**config.mk**
```make
export PLATFORM = asap7
export DESIGN_NAME = keypad_scanner
export DESIGN_NICKNAME = d
export VERILOG_FILES = /design/src/rtl/keypad_scanner.sv
export SDC_FILE = /design/constraint.sdc
export NUM_CORES = 1
export LEC_CHECK = 0
export ABC_AREA = 1
export BUFFER_PORTS_ARGS = -buffer_cell BUFx4_ASAP7_75t_R
export CAP_MARGIN = 20
export CORE_MARGIN = 1
export CORE_UTILIZATION = 53
export CORNER = WC
export CTS_CLUSTER_SIZE = 24
export DETAILED_ROUTE_END_ITERATION = 7
export MAX_ROUTING_LAYER = M5
export PLACE_DENSITY = 0.77
export SLEW_MARGIN = 0
export SYNTH_ARGS = -nofsm -noshare
export SYNTH_HDL_FRONTEND = slang
export SYNTH_SLANG_ARGS = --single-unit
```
**constraint.sdc**
```tcl
# times in ps, capacitances in fF
create_clock -name clk -period 390 [get_ports clk]
set_input_delay 78 -clock clk [delete_from_list [all_inputs] [get_ports clk]]
set_output_delay 78 -clock clk [all_outputs]
set_load 1 [all_outputs]
```
**src/rtl/keypad_scanner.sv**
```systemverilog
// keypad_scanner: scans a 4x4 active-low keypad, debounces presses and releases, and decodes them into calculator strobes
module keypad_scanner #(
  parameter int SCAN_CYCLES     = 4,
  parameter int DEBOUNCE_CYCLES = 16
) (
  input  logic       clk,
  input  logic       nRST,
  input  logic [3:0] col_in,
  output logic [3:0] row_out,
  output logic [3:0] keypad_input,
  output logic       read_input,
  output logic [2:0] operator_input,
  output logic       equal_input,
  output logic       clear_input
);
  localparam int SW = ($clog2(SCAN_CYCLES) < 1) ? 1 : $clog2(SCAN_CYCLES);
  localparam int DW = ($clog2(DEBOUNCE_CYCLES) < 1) ? 1 : $clog2(DEBOUNCE_CYCLES);
  localparam logic [SW-1:0] SCAN_LAST = SW'(SCAN_CYCLES - 1);
  localparam logic [DW-1:0] DB_LAST   = DW'(DEBOUNCE_CYCLES - 1);

  typedef enum logic [1:0] {SCAN, PRESS_DB, EMIT, RELEASE_DB} state_t;

  state_t        state;
  logic [3:0]    sync1, col_s, pat, col_low;
  logic [1:0]    idx, col_idx;
  logic [SW-1:0] dwell;
  logic [DW-1:0] cnt;
  logic [3:0]    key, digit;
  logic [2:0]    op_val;
  logic          one_low, is_digit, is_op, is_eq, is_clr;

  // two-flop synchronizer; idle lines read as released
  always_ff @(posedge clk or negedge nRST)
    if (!nRST) begin
      sync1 <= 4'hF;
      col_s <= 4'hF;
    end else begin
      sync1 <= col_in;
      col_s <= sync1;
    end

  // exactly one low column qualifies as a single keypress; decode the latched key
  always_comb begin
    col_low  = ~col_s;
    one_low  = (col_low != 4'd0) && ((col_low & (col_low - 4'd1)) == 4'd0);
    col_idx  = !pat[0] ? 2'd0 : !pat[1] ? 2'd1 : !pat[2] ? 2'd2 : 2'd3;
    key      = {idx, col_idx};
    is_digit = (idx != 2'd3 && col_idx != 2'd3) || key == 4'd13;
    digit    = key == 4'd13 ? 4'd0 : 4'(({2'b00, idx} * 4'd3) + {2'b00, col_idx} + 4'd1);
    is_op    = col_idx == 2'd3 && idx != 2'd3;
    op_val   = 3'b001 << idx;
    is_eq    = key == 4'd14;
    is_clr   = key == 4'd12;
  end

  // scan/debounce/emit FSM with registered row drive and output strobes
  always_ff @(posedge clk or negedge nRST)
    if (!nRST) begin
      state          <= SCAN;
      idx            <= 2'd0;
      row_out        <= 4'b1110;
      dwell          <= '0;
      cnt            <= '0;
      pat            <= 4'hF;
      keypad_input   <= 4'd0;
      read_input     <= 1'b0;
      operator_input <= 3'b000;
      equal_input    <= 1'b0;
      clear_input    <= 1'b0;
    end else begin
      read_input  <= 1'b0;
      equal_input <= 1'b0;
      clear_input <= 1'b0;
      case (state)
        SCAN:
          if (dwell != SCAN_LAST) dwell <= dwell + 1'b1;
          else begin
            dwell <= '0;
            cnt   <= '0;
            if (one_low) begin
              pat   <= col_s;
              state <= PRESS_DB;
            end else begin
              idx     <= idx + 2'd1;
              row_out <= ~(4'b0001 << (idx + 2'd1));
            end
          end
        PRESS_DB:
          if (col_s != pat) begin
            cnt   <= '0;
            state <= SCAN;
          end else if (cnt == DB_LAST) begin
            state <= EMIT;
            if (is_digit) begin
              keypad_input <= digit;
              read_input   <= 1'b1;
            end
            if (is_op) operator_input <= op_val;
            if (is_eq) equal_input <= 1'b1;
            if (is_clr) begin
              clear_input    <= 1'b1;
              operator_input <= 3'b000;
            end
          end else cnt <= cnt + 1'b1;
        EMIT: begin
          cnt   <= '0;
          state <= RELEASE_DB;
        end
        RELEASE_DB:
          if (col_s != 4'hF) cnt <= '0;
          else if (cnt == DB_LAST) begin
            state   <= SCAN;
            dwell   <= '0;
            cnt     <= '0;
            idx     <= idx + 2'd1;
            row_out <= ~(4'b0001 << (idx + 2'd1));
          end else cnt <= cnt + 1'b1;
        default: state <= SCAN;
      endcase
    end
endmodule
```
==> Word level (Yosys, flattened, before mapping) <==
Index checks and enable logic that the tools add are counted.
{ "op_classes": {"n_eq_ne": 20, "shifts": 2, "reduce_logical": 16, "mul": 1, "n_mux": 43, "magnitude_cmp": 0, "div": 0, "add_sub_neg": 6, "bitwise_logic": 5} }
{ "ops": {"columns": ["cell", "n"], "rows": [
  ["4-bit 2-to-1 mux", 10],
  ["2-bit 2-to-1 mux", 13],
  ["4-bit equality test, second input constant", 4],
  ["2-bit inequality test, second input constant", 8],
  ["4-bit one-hot mux with 4 select lines", 1],
  ["1-bit 2-to-1 mux", 13],
  ["5-bit AND reduction", 2],
  ["4-bit by 1-bit adder with 4-bit output, second input constant", 2],
  ["4-bit NOT", 2],
  ["2-bit one-hot mux with 2 select lines", 2],
  ["2-bit one-hot mux with 4 select lines", 1],
  ["4-bit one-hot mux with 2 select lines", 1],
  ["4-bit AND reduction", 2],
  ["2-bit equality test, second input constant", 3],
  ["3-bit 2-to-1 mux", 2],
  ["3-bit inequality test, second input constant", 2],
  ["3-bit AND reduction", 2],
  ["2-bit by 1-bit adder with 2-bit output, second input constant", 2],
  ["4-bit by 2-bit adder with 4-bit output", 1],
  ["4-bit bitwise AND", 1],
  ["4-bit zero test", 1],
  ["2-bit by 2-bit multiplier with 4-bit output, second input constant", 1],
  ["4-bit inequality test", 1],
  ["4-bit inequality test, second input constant", 1],
  ["other kinds (11)", 15]
]} }
{ "totals": {"rom_bits": 0, "word_cells": 106, "out_inout_bits": 14, "latchBits": 0, "ram_bits": 0, "ff_bits": 36, "memories": 0} }

==> Logic depth before layout (Yosys ltp) <==
Gate-level depths: netlist (run 1).
{ "logic_depth": {"word_depth": 10, "depth_mapped": 8} }

==> Worst setup path after synthesis (run 1) <==
No wires, ideal clock.
{ "synth_timing": {"kind": "register to register", "startpoint": "reg col_s[1]", "endpoint": "reg keypad_input[0]", "n_path_buf": 0, "arrival_time_ps": 354.0, "setup_time_ps": 40.0, "path_stages_with_launch": 8, "required_ps": 350.0, "slack_ps": -4.0, "path_cell_list": "DFFASRHQNx1 > AND2x2 > OAI21x1 > NOR2x2 > AND2x4 > NAND3x2 > NAND2x2 > OAI21x1"} }
{ "synth_via": {"elab_chain_cells": 3} }
{ "synth_rtl": {"columns": ["element", "line_no", "text"], "rows": [
  ["start, declared", "24", "logic [3:0] sync1, col_s, pat, col_low;"],
  ["start signal, assigned", "39", "col_s <= sync1;"],
  ["4-bit inequality test", "89", "if (col_s != pat) begin"],
  ["1-bit NOT (no line)", null, null],
  ["4-bit AND reduction (no line)", null, null],
  ["end signal, assigned", "95", "keypad_input <= digit;"],
  ["end, declared", "10", "output logic [3:0] keypad_input,"]
]} }
No other way between the ends.
A chain may end at the register's enable or synchronous reset.

==> Worst setup path in the final report (run 1) <==
{ "layout_timing": {"startpoint": "reg col_s[1]", "endpoint": "reg state[0]"} }
{ "layout_via": {"elab_chain_cells": 7, "word_cells_on_any_way": 14, "classes_between": "add/sub: 1; eq/ne: 5; mux: 2; bitwise: 2; reduce/logical: 4"} }
{ "layout_rtl": {"columns": ["element", "line_no", "text"], "rows": [
  ["4-bit NOT", "44", "col_low = ~col_s;"],
  ["4-bit by 1-bit subtractor with 4-bit output", "45", "one_low = (col_low != 4'd0) && ((col_low & (col_low - 4'd1)) == 4'd0);"],
  ["4-bit bitwise AND", "45", null],
  ["4-bit zero test", "45", null],
  ["1-bit logical AND", "45", null],
  ["2-bit inequality test (no line)", null, null],
  ["5-bit AND reduction (no line)", null, null],
  ["end signal, assigned", "59", "state <= SCAN;"],
  ["end signal, assigned", "82", "state <= PRESS_DB;"],
  ["end signal, assigned", "91", "state <= SCAN;"],
  ["end, declared", "23", "state_t state;"]
]} }
Parallel ways exist; a longest one is shown, timed or not.

==> results.tsv, run 1 <==
stage	metric	value	unit
timing	unrepaired setup endpoints after global routing	true	
logic_synthesis	#FFs+latches synth	36	
power	pwr dens	9370	mW/mm2
timing	crit path time final	405	ps
logic_synthesis	post-synthesis compound-gate area fraction	18.3	%
logic_synthesis	part of the Yosys area used for sequential elements	47.0	%
placed_design	Cell Area, Placed	36.0	um2
die	Site Rows	27	
timing	final setup fails	10	
run_status	status	finished with violations	
routing	M2 Routed Length	168	um
timing	Worst Tran Pin Value	145	ps
die	Initial Utilization	54.3	%
logic_synthesis	Cells after Synth	194	
routing	drt wl/cell	1.26	um
critical_path	crit-path max cell delay	123	ps
timing	Peak Freq	2470	MHz
logic_synthesis	Ys Warns	1	
die	die width	9.40	um
critical_path	Setup CP Type	reg -> reg	
timing	Final Skew	9.04	ps
die	Die ar.	88.4	um2
clocking	H-tree depth	2	
die	I/O pins	20	
critical_path	crit path DAT	457	ps
finish	net count reported at finish	302	
logic_synthesis	XOR/XNOR Fraction of Synth Area	6.17	%
critical_path	CP Capture Type	flip-flop	
min_path	Hold/Removal Path Class	in -> async	
power	leakage	410	nW
run_status	failing checks	negative setup slack	
global_routing	first-pass GRT wire length	748	um
routing	M4 wire length	27	um
clocking	Clock Tree Buf Depth	2	
critical_path	CP max-delay cell	DFFASRHQNx1	
clocking	Sink Count	36	
finish	end-of-flow core utilization	71.4	%
routing	Post-DRT Antenna Nets	0	
finish	Layout Area Growth over Synthesis	31.6	%
logic_synthesis	Synth cell types	25	
run	MaxCap Viol Count	0	
global_routing	GRT Residual Overflow	0	
routing	M3 WL	230	um
timing	slack of the critical path	-14.9	ps
logic_synthesis	simple-gate share of the synthesized area	21.6	%
logic_synthesis	syn avg cell area	0.150	um2
finish	fraction of layout instances using a drive strength above 1	38.7	%
logic_synthesis	Adder-Cell Fraction of Synth Area	0	%
finish	Design Area, Final	38.2	um2
global_routing	vias in the first global route	1741	
critical_path	Critical Path RT	442	ps
routing	via count	1873	
clocking	CTS tree	built	
die	core footprint	53.5	um2
timing	Slew Viols, Final	0	
power	Worst VDD drop	2520	uV
die	Die H	9.40	um
global_routing	Total GRT Usage	8.61	%
logic_synthesis	mapped cell area	29.1	um2
critical_path	CP Launch Type	flip-flop	
logic_synthesis	largest family of logic cells by synthesized area	simple AND/OR/NAND/NOR gates	
timing	Fin. Hold Viols	0	
critical_path	CP Max Fanout	5	
clocking	CTS buffer count	5	
timing	part of the cycle the worst path needs	104	%
placed_design	dpl hpwl	339	um
routing	Total Wirelength	442	um
routing	DR pass1 iterations	2	
placed_design	RD Place Congestion	0.566	
global_routing	largest net degree at the start of global routing	37	
routing	routed vias/inst	5.34	
placed_design	port bufs	19	
clocking	Clk pin slew, worst setup/hold paths	56	ps
timing	Max-slew headroom	54.6	%
finish	Diodes inserted	0	
clocking	Root Driver	BUFx2	
routing	DRC violations left	0	
routing	Initial DRC Count	27	
critical_path	crit path cell chain	BUFx3 -> NOR2x2 -> INVx2 -> AOI21x1 -> NAND2x2 -> BUFx3 -> AOI21x1 -> OAI21x1 -> XOR2x2	
clocking	Clk Latency, worst-skew pair	80	ps
==> report_power, final <==
| group | switching [W] | internal, W |
|---|---|---|
| Sequential | 0.0000119 | 0.0000916 |
| Clock | 0.0000292 | 0.0000206 |
| Combinational | 0.000110 | 0.0000947 |
| Total | 0.000151 | 0.000207 |
==> stage by stage <==
stage | cells | hold slack (ps) | setup TNS, ps | total power [W] | setup slack [ps]
2_1_floorplan | 229 | 35.2 | -15.9 | 0.000258 | -3.97
3_3_place_gp | 328 | 67.8 | -13.8 | 0.000298 | -4.73
3_5_place_dp | 328 | 68.4 | -29.5 | 0.000299 | -10.2
4_1_cts | 344 | 15.5 | -53.2 | 0.000351 | -15.3
5_1_grt | 351 | 12.2 | -223 | 0.000372 | -24.9
6_report | 351 | 16.5 | -70.8 | 0.000358 | -14.9
==> area by class of cell <==
type	count	area [um2]
Fill cell	264	15.3
Timing Repair Buffer	61	5.25
Inverter	41	1.90
Clock inverter	2	0.160
Tap cell	54	1.57
Multi-Input combinational cell	115	13.6
Clock buffer	6	0.569
Sequential cell	36	13.6
Tie cell	36	1.57
==> placed cells by master, fill, tap and decap left out, types with 4 or more instances in the layout <==
cell type,count
AO21x1,9
BUFx4,19
XOR2x2,8
DFFASRHQNx1,36
AND2x2,6
NOR2x1,14
NAND2x2,11
BUFx3,9
NOR2x2,5
AOI21x1,4
TIEHIx1,36
INVx1,36
NAND2x1,11
BUFx2,36
OAI21x1,28
INVx2,4
==> registers in the layout, indices dropped and copies added (netlist names), 2 cells and up <==
register        flops
operator_input      3
dwell               2
sync1               4
cnt                 4
state               2
col_s               4
keypad_input        4
idx                 2
row_out             4
pat                 4
==> cells by family (layout without fill, tap and decap cells) <==
logic type / count (synthesis) / in the layout
flip-flops: 36 / 36
AO/OA/AOI/OAI: 48 / 48
buffers and inverters: 42 / 110
AND/OR/NAND/NOR: 56 / 56
XOR/XNOR: 11 / 11
other: 1 / 36
==> synthesized netlist by cell type <==
cell type	number	area share [%]
BUFx3	1	0.30
DFFASRHQNx1	36	47
NAND3x2	2	2.0
XOR2x1	2	1.2
AOI22x1	2	1.0
AOI21x1	4	1.6
INVx4	1	0.30
NAND2x2	9	4.5
INVx2	4	0.80
OAI21x1	28	11
NAND2x1	13	3.9
AND2x2	7	2.1
AND2x4	2	1.0
AO21x2	2	0.70
NOR2x1	14	4.2
AO21x1	9	2.7
INVx1	36	5.4
NOR2x2	5	2.5
TIEHIx1	1	0.15
OA21x2	3	1.1
XNOR2x2	1	0.55
XOR2x2	8	4.4
AND4x1	1	0.35
OR4x1	1	0.35
AND3x1	2	0.60
==> worst max-delay path: cells and delay by family (launching register included) <==
family	cells	cell delay, ps
AO/OA/AOI/OAI	3	68
XOR/XNOR	1	52
buffers and inverters	3	90
flip-flops	1	123
AND/OR/NAND/NOR	2	42
==> worst paths after layout <==
check	startpoint	endpoint	slack, ps	cells past startpoint
setup / recovery	col_s[1]	state[0]	-15	9
hold / removal	nRST	cnt[1]	17	1
setup reg to reg	col_s[1]	state[0]	-15	9
hold reg to reg	sync1[3]	col_s[3]	66	1
max in group asynchronous	nRST	pat[0]	287	1
min in group clk	col_in[1]	sync1[1]	26	2
==> metal layers <==
metal,global-route usage [%],part of all wire [%],up-vias
M1,-,-,759
M2,14.3,38,1019
M3,13.3,52,77
M7,-,0,-
M5,2.97,3.6,0
M6,-,0,0
M4,1.82,6.1,18
==> timing repair <==
action,CTS,global route
hold endpoints to repair,4,0
hold buffers,4,0
gates resized for setup,3,8
pin swaps,11,6
setup buffers,4,7
cloned,0,0
setup endpoints to repair,12,22
Power figures use the tool's default switching activity.
==> run 2, diff against run 1 <==
--- a/config.mk
+++ b/config.mk
@@ -5,16 +5,18 @@
 export SDC_FILE = /design/constraint.sdc
 export NUM_CORES = 1
 export LEC_CHECK = 0
-export ABC_AREA = 1
 export BUFFER_PORTS_ARGS = -buffer_cell BUFx4_ASAP7_75t_R
 export CAP_MARGIN = 20
+export CELL_PAD_IN_SITES_DETAIL_PLACEMENT = 0
+export CELL_PAD_IN_SITES_GLOBAL_PLACEMENT = 1
+export CORE_ASPECT_RATIO = 1.1
 export CORE_MARGIN = 1
-export CORE_UTILIZATION = 53
+export CORE_UTILIZATION = 43
 export CORNER = WC
 export CTS_CLUSTER_SIZE = 24
 export DETAILED_ROUTE_END_ITERATION = 7
 export MAX_ROUTING_LAYER = M5
-export PLACE_DENSITY = 0.77
+export PLACE_DENSITY_LB_ADDON = 0.1
 export SLEW_MARGIN = 0
 export SYNTH_ARGS = -nofsm -noshare
 export SYNTH_HDL_FRONTEND = slang
==> run 2 against run 1 <==
Compared with the run above: non-clock buffer count increased by 8; cell count grew 1.4%; the flow still finishes with violations (negative setup slack); clock power down 7.6%; critical path depth down 2; global-route usage shrank 0.10 points; worst hold slack worse by 4.1 ps; clock skew fell by 0.58 ps; sequential power up 4%; area after synthesis shrank 5.7%.
==> results.tsv, run 2 <==
stage	metric	value	unit	change
power	switching share of total power	40.0	%	-2.1 points
critical_path	CP Launch Type	flip-flop		
finish	number of fill cells in the layout	341		+29%
logic_synthesis	Ys Warns	1		unchanged
min_path	Hold/Removal Path Class	in -> async		
placed_design	RD Place Congestion	0.563		-0.58%
die	die width	9.61	um	+2.2%
timing	final setup fails	27		+17
critical_path	crit-path max cell delay	129	ps	+6 ps
critical_path	crit path DAT	496	ps	+40 ps
global_routing	Total GRT Usage	8.51	%	-0.10 points
die	Initial Utilization	44.8	%	-9.5 points
power	total net switching power	0.000137	W	-9.2%
timing	part of the cycle the worst path needs	113	%	+9.6 points
routing	Initial DRC Count	15		-44%
critical_path	CP Capture Type	flip-flop		
finish	Diodes inserted	0		unchanged
die	Die H	10.4	um	+10%
run	MaxCap Viol Count	0		unchanged
power	Int Pwr	0.000205	W	-0.91%
die	core footprint	61.2	um2	+14%
global_routing	largest net degree at the start of global routing	37		unchanged
routing	M4 wire length	34	um	+26%
global_routing	vias in the first global route	1839		+5.6%
global_routing	first-pass GRT wire length	831	um	+11%
die	Site Rows	30		+11%
logic_synthesis	post-synth top area cell	DFFASRHQNx1		
routing	DR pass1 iterations	3		+1
critical_path	CP Max Fanout	9		+4
critical_path	Buffers & Inverters on Critical Path	1		-2
timing	slack of the critical path	-52.4	ps	-37.5 ps
finish	net count reported at finish	301		-0.33%
critical_path	Critical Path RT	444	ps	+2 ps
timing	unrepaired setup endpoints after global routing	true		
clocking	Root Driver	BUFx2		
timing	Fin. Hold Viols	0		unchanged
logic_synthesis	ys flop type	DFFASRHQNx1		
logic_synthesis	Cells after Synth	192		-1.0%
timing	Max-slew headroom	54.8	%	+0.20 points
clocking	Sink Count	36		unchanged
power	Seq pwr share	31.7	%	+2.8 points
clocking	Clock Tree Buf Depth	2		unchanged
logic_synthesis	part of the Yosys area used for sequential elements	49.8	%	+2.8 points
power	Total Power	0.000342	W	-4.4%
logic_synthesis	mapped cell area	27.4	um2	-5.7%
logic_synthesis	#FFs+latches synth	36		unchanged
power	Gate power share	54.9	%	-2.3 points
logic_synthesis	Synth area leaders	DFFASRHQNx1 (50%), INVx1 (5.7%), OA21x2 (5.2%)		
die	Die ar.	99.7	um2	+13%
clocking	Clk Latency, worst-skew pair	81	ps	about the same
routing	via count	1982		+5.8%
die	I/O pins	20		unchanged
timing	crit path time final	442	ps	+37.5 ps
power	Worst VDD drop	2330	uV	-7.6%
critical_path	crit path cell chain	OR4x1 -> OR3x1 -> OR2x2 -> AO21x1 -> BUFx6f -> NOR2x2 -> XNOR2x2		
placed_design	port bufs	19		unchanged
routing	drt wl/cell	1.38	um	+9.7%
clocking	Clk pin slew, worst setup/hold paths	60	ps	+4 ps
timing	Slew Viols, Final	0		unchanged
clocking	H-tree depth	2		unchanged
critical_path	CP max-delay cell	DFFASRHQNx1		
logic_synthesis	Yosys top cell area share	49.8	%	+2.8 points
timing	Final Skew	8.46	ps	-0.583 ps
routing	M3 WL	266	um	+16%
clocking	CTS buffer count	5		unchanged
critical_path	Setup CP Type	reg -> reg		
placed_design	Place WS	-45.6	ps	-35.4 ps
routing	routed vias/inst	5.57		+4.3%
finish	fraction of layout instances using a drive strength above 1	40.2	%	+1.5 points
timing	setup tns final	-852	ps	-781 ps
critical_path	family with the most delay on the worst path	simple AND/OR/NAND/NOR gates		
clocking	CTS tree	built		
timing	Worst Tran Pin Value	145	ps	-0.633 ps
logic_synthesis	syn avg cell area	0.143	um2	-4.7%
logic_synthesis	Synth cell types	31		+24%
run_status	status	finished with violations		
logic_synthesis	Post-synth top cells	DFFASRHQNx1 (36), INVx1 (36), OA21x2 (14)		
routing	DRC violations left	0		unchanged
timing	Peak Freq	2260	MHz	-8.5%
power	clock share of power	13.4	%	-0.5 points
global_routing	GRT Residual Overflow	0		unchanged
finish	commonest non-fill, non-tap cell in the layout	BUFx2		
power	pwr dens	9300	mW/mm2	-0.77%
finish	most frequent cells in the layout	BUFx2 (44), DFFASRHQNx1 (36), TIEHIx1 (36)		
finish	Layout Area Growth over Synthesis	34.4	%	
run_status	failing checks	negative setup slack		
routing	M2 Routed Length	181	um	+7.7%
power	leakage	408	nW	-0.34%
logic_synthesis	Synth async-reset ratio	100	%	unchanged
placed_design	dpl hpwl	370	um	+8.9%
routing	Total Wirelength	492	um	+11%
routing	Post-DRT Antenna Nets	0		unchanged
## run 2: worst paths after layout
kind	start	endpoint	slack, ps	depth (start not counted)
min in group clk	col_in[1]	sync1[1]	24	2
hold reg to reg	sync1[1]	col_s[1]	67	1
setup / recovery	col_s[3]	idx[1]	-52	7
hold / removal	nRST	operator_input[0]	12	1
setup reg to reg	col_s[3]	idx[1]	-52	7
max in group asynchronous	nRST	col_s[3]	291	1
## run 2: final cells by class
class | instances | area [um2] | area share, %
Clock buffer | 5 | 0.365 | 0.990
Clock inverter | 3 | 0.277 | 0.752
Inverter | 38 | 1.74 | 4.71
Multi-Input combinational cell | 109 | 11.4 | 31.1
Sequential cell | 36 | 13.6 | 37.1
Tap cell | 60 | 1.75 | 4.75
Tie cell | 36 | 1.57 | 4.28
Timing Repair Buffer | 69 | 6.04 | 16.4
## run 2: power groups by stage
stage / Combinational, W / Sequential [W] / Clock [W]
after detailed placement: 0.000184 / 0.000111 / 0
after CTS: 0.000187 / 0.000109 / 0.0000477
after global placement: 0.000183 / 0.000111 / 0
after global routing: 0.000198 / 0.000110 / 0.0000496
after floorplan: 0.000142 / 0.000109 / 0
final: 0.000188 / 0.000108 / 0.0000460
## run 2: per-stage QoR
step / std cells / hold slack (ps) / area (um2) / utilization [%]
5_1_grt: 356 / 11.0 / 36.8 / 60.1
4_1_cts: 355 / 12.8 / 36.7 / 59.9
3_3_place_gp: 338 / 68.0 / 35.1 / 57.2
3_5_place_dp: 338 / 68.8 / 35.1 / 57.2
2_1_floorplan: 227 / 35.2 / 29.1 / -
6_report: 356 / 12.4 / 36.8 / 60.1
## run 2: timing repair
item | 4_1_cts | 5_1_grt
setup endpoints to repair | 27 | 28
hold buffers | 4 | 0
gates resized for setup | 7 | 4
endpoints found under the hold margin | 4 | 0
pin swaps | 8 | 5
setup buffers | 5 | 1
## run 2: cell families (layout without fill, tap and decap cells)
logic type                after synthesis  in the layout  share of synthesized area, %
xor gates and xnor gates                3              3                          1.76
buffers and inverters                  46            115                          9.36
other                                   1             36                         0.160
AOI/OAI and AO/OA                      52             52                          20.9
and+or+nand+nor                        54             54                          18.0
DFF                                    36             36                          49.8
## run 2: routing by layer
layer | global-route usage [%] | share of wire [%]
M2 | 14.1 | 37
M3 | 13.6 | 54
M4 | 2.20 | 6.9
M5 | 1.81 | 2.0
M6 | - | 0
M7 | - | 0
==> run 3, diff against run 2 <==
--- a/config.mk
+++ b/config.mk
@@ -17,6 +17,7 @@
 export DETAILED_ROUTE_END_ITERATION = 7
 export MAX_ROUTING_LAYER = M5
 export PLACE_DENSITY_LB_ADDON = 0.1
+export SKIP_LAST_GASP = 1
 export SLEW_MARGIN = 0
 export SYNTH_ARGS = -nofsm -noshare
 export SYNTH_HDL_FRONTEND = slang
==> run 3 against run 2 <==
Compared with the run above: count of clock-buffer cells in the layout unchanged; the flow still finishes with violations (negative setup slack); via count increased by 0.25%; flip-flop and latch count unchanged; wire length increased by 0.20%; total power about the same; die area unchanged; worst hold slack about the same; clock power about the same; final area about the same; clock skew about the same; non-clock buffer count unchanged.
==> results.tsv, run 3 (same netlist as run 2, synthesis figures left out) <==
stage	metric	value	unit	change
finish	Diodes inserted	0		unchanged
critical_path	CP Launch Type	flip-flop		
routing	DR pass1 iterations	3		unchanged
clocking	Sink Count	36		unchanged
timing	unrepaired setup endpoints after global routing	true		
timing	Slew Viols, Final	0		unchanged
power	total net switching power	0.000137	W	about the same
routing	DRC violations left	0		unchanged
clocking	Clk pin slew, worst setup/hold paths	60	ps	about the same
power	Int Pwr	0.000205	W	-0.15%
global_routing	GRT Residual Overflow	0		unchanged
min_path	Hold/Removal Path Class	in -> async		
finish	Register Area	13.6	um2	unchanged
routing	Post-DRT Antenna Nets	0		unchanged
clocking	Clock Tree Buf Depth	2		unchanged
global_routing	Total GRT Usage	8.51	%	unchanged
finish	net count reported at finish	301		unchanged
power	Total Power	0.000342	W	about the same
finish	area occupied by multi-input gates	11.4	um2	unchanged
power	Seq pwr share	31.7	%	about the same
finish	Layout Area Growth over Synthesis	34.3	%	about the same
timing	part of the cycle the worst path needs	113	%	about the same
finish	fraction of layout instances using a drive strength above 1	39.9	%	-0.34 points
die	Initial Utilization	44.8	%	unchanged
timing	crit path time final	442	ps	-0.280 ps
global_routing	largest net degree at the start of global routing	37		unchanged
critical_path	CP Max Fanout	9		unchanged
run_status	status	finished with violations		
clocking	Clk Latency, worst-skew pair	81	ps	about the same
routing	drt wl/cell	1.38	um	+0.20%
die	core footprint	61.2	um2	unchanged
clocking	Root Driver	BUFx2		
routing	via count	1987		+0.25%
timing	setup tns final	-866	ps	-13.7 ps
timing	Final Skew	8.46	ps	+0.000580 ps
critical_path	Setup CP Type	reg -> reg		
timing	Worst Tran Pin Value	145	ps	+0.000290 ps
timing	Max-slew headroom	54.8	%	unchanged
run_status	failing checks	negative setup slack		
power	switching share of total power	40.0	%	about the same
placed_design	RD Place Congestion	0.563		unchanged
routing	Total Wirelength	493	um	+0.20%
finish	commonest non-fill, non-tap cell in the layout	BUFx2		
timing	final setup fails	27		unchanged
finish	most frequent cells in the layout	BUFx2 (45), INVx1 (36), DFFASRHQNx1 (36), TIEHIx1 (36), BUFx4 (19)		
power	Gate power share	54.9	%	about the same
placed_design	port bufs	19		unchanged
global_routing	vias in the first global route	1839		unchanged
routing	routed vias/inst	5.58		+0.25%
clocking	H-tree depth	2		unchanged
timing	Peak Freq	2260	MHz	about the same
die	Die H	10.4	um	unchanged
critical_path	crit path DAT	496	ps	about the same
finish	end-of-flow core utilization	60.1	%	about the same
clocking	CTS tree	built		
routing	Initial DRC Count	15		unchanged
finish	number of fill cells in the layout	341		unchanged
die	Site Rows	30		unchanged
timing	Fin. Hold Viols	0		unchanged
global_routing	first-pass GRT wire length	831	um	unchanged
placed_design	dpl hpwl	370	um	unchanged
die	Die ar.	99.7	um2	unchanged
die	I/O pins	20		unchanged
power	clock share of power	13.4	%	about the same
critical_path	CP Capture Type	flip-flop		
power	pwr dens	9290	mW/mm2	about the same
run	MaxCap Viol Count	0		unchanged
die	die width	9.61	um	unchanged
critical_path	Critical Path RT	444	ps	about the same
timing	slack of the critical path	-52.1	ps	+0.280 ps
power	leakage	407	nW	-0.31%
power	Worst VDD drop	2330	uV	about the same
clocking	CTS buffer count	5		unchanged
==> run 3: area by class of cell <==
class,instances,share of cell area (%)
tie,36,4.28
clock buffer,5,0.990
multi-input combinational,109,31.1
clock inverter,3,0.753
inverter,38,4.68
tap,60,4.75
sequential,36,37.1
timing repair buffer,69,16.4
==> run 3: through the flow <==
stage / instance area, um2 / worst slack (ps) / cells / hold WS (ps)
floorplan: 29.1 / -45.6 / 227 / 35.2
global placement: 35.1 / -44.9 / 338 / 68.0
detailed placement: 35.1 / -45.6 / 338 / 68.8
CTS: 36.7 / -51.2 / 355 / 12.8
global route: 36.8 / -65.6 / 356 / 11.0
finish: 36.8 / -52.1 / 356 / 12.4
==> run 3: path summary, 6_finish.rpt <==
path                            from           endpoint  slack (ps)  cells past startpoint
min reg2reg                 sync1[1]           col_s[1]          67                      1
min                             nRST  operator_input[0]          12                      1
max reg2reg                 col_s[3]             idx[1]         -52                      7
max                         col_s[3]             idx[1]         -52                      7
min in group clk           col_in[1]           sync1[1]          24                      2
max in group asynchronous       nRST           col_s[3]         291                      1
==> run 3: what timing repair did <==
| item | 4_1_cts | 5_1_grt |
|---|---|---|
| hold buffers | 4 | 0 |
| endpoints found under the hold margin | 4 | 0 |
| setup endpoints to repair | 27 | 28 |
| setup buffers | 5 | 1 |
| pin swaps | 8 | 5 |
| resized for setup | 7 | 2 |
==> run 3: metal layers <==
metal | vias up | track usage [%] | routed length, um
M2 | 1101 | 14.1 | 181
M5 | 0 | 1.81 | 10
M1 | 803 | - | -
M3 | 70 | 13.6 | 266
M7 | - | - | 0
M6 | 0 | - | 0
M4 | 13 | 2.20 | 33
==> run 3: worst max-delay path, stage by stage (launching register included) <==
cell and delay (ps):
DFFASRHQNx1 130, OR4x1 70, OR3x1 52, OR2x2 39, AO21x1 34, BUFx6f 35
NOR2x2 18, XNOR2x2 35
==> run 3: power groups by stage <==
| stage | Combinational (W) | Clock, W | Sequential, W |
|---|---|---|---|
| floorplan | 0.000142 | 0 | 0.000109 |
| global placement | 0.000183 | 0 | 0.000111 |
| detailed placement | 0.000184 | 0 | 0.000111 |
| CTS | 0.000187 | 0.0000477 | 0.000109 |
| global route | 0.000198 | 0.0000496 | 0.000110 |
| finish | 0.000188 | 0.0000460 | 0.000108 |
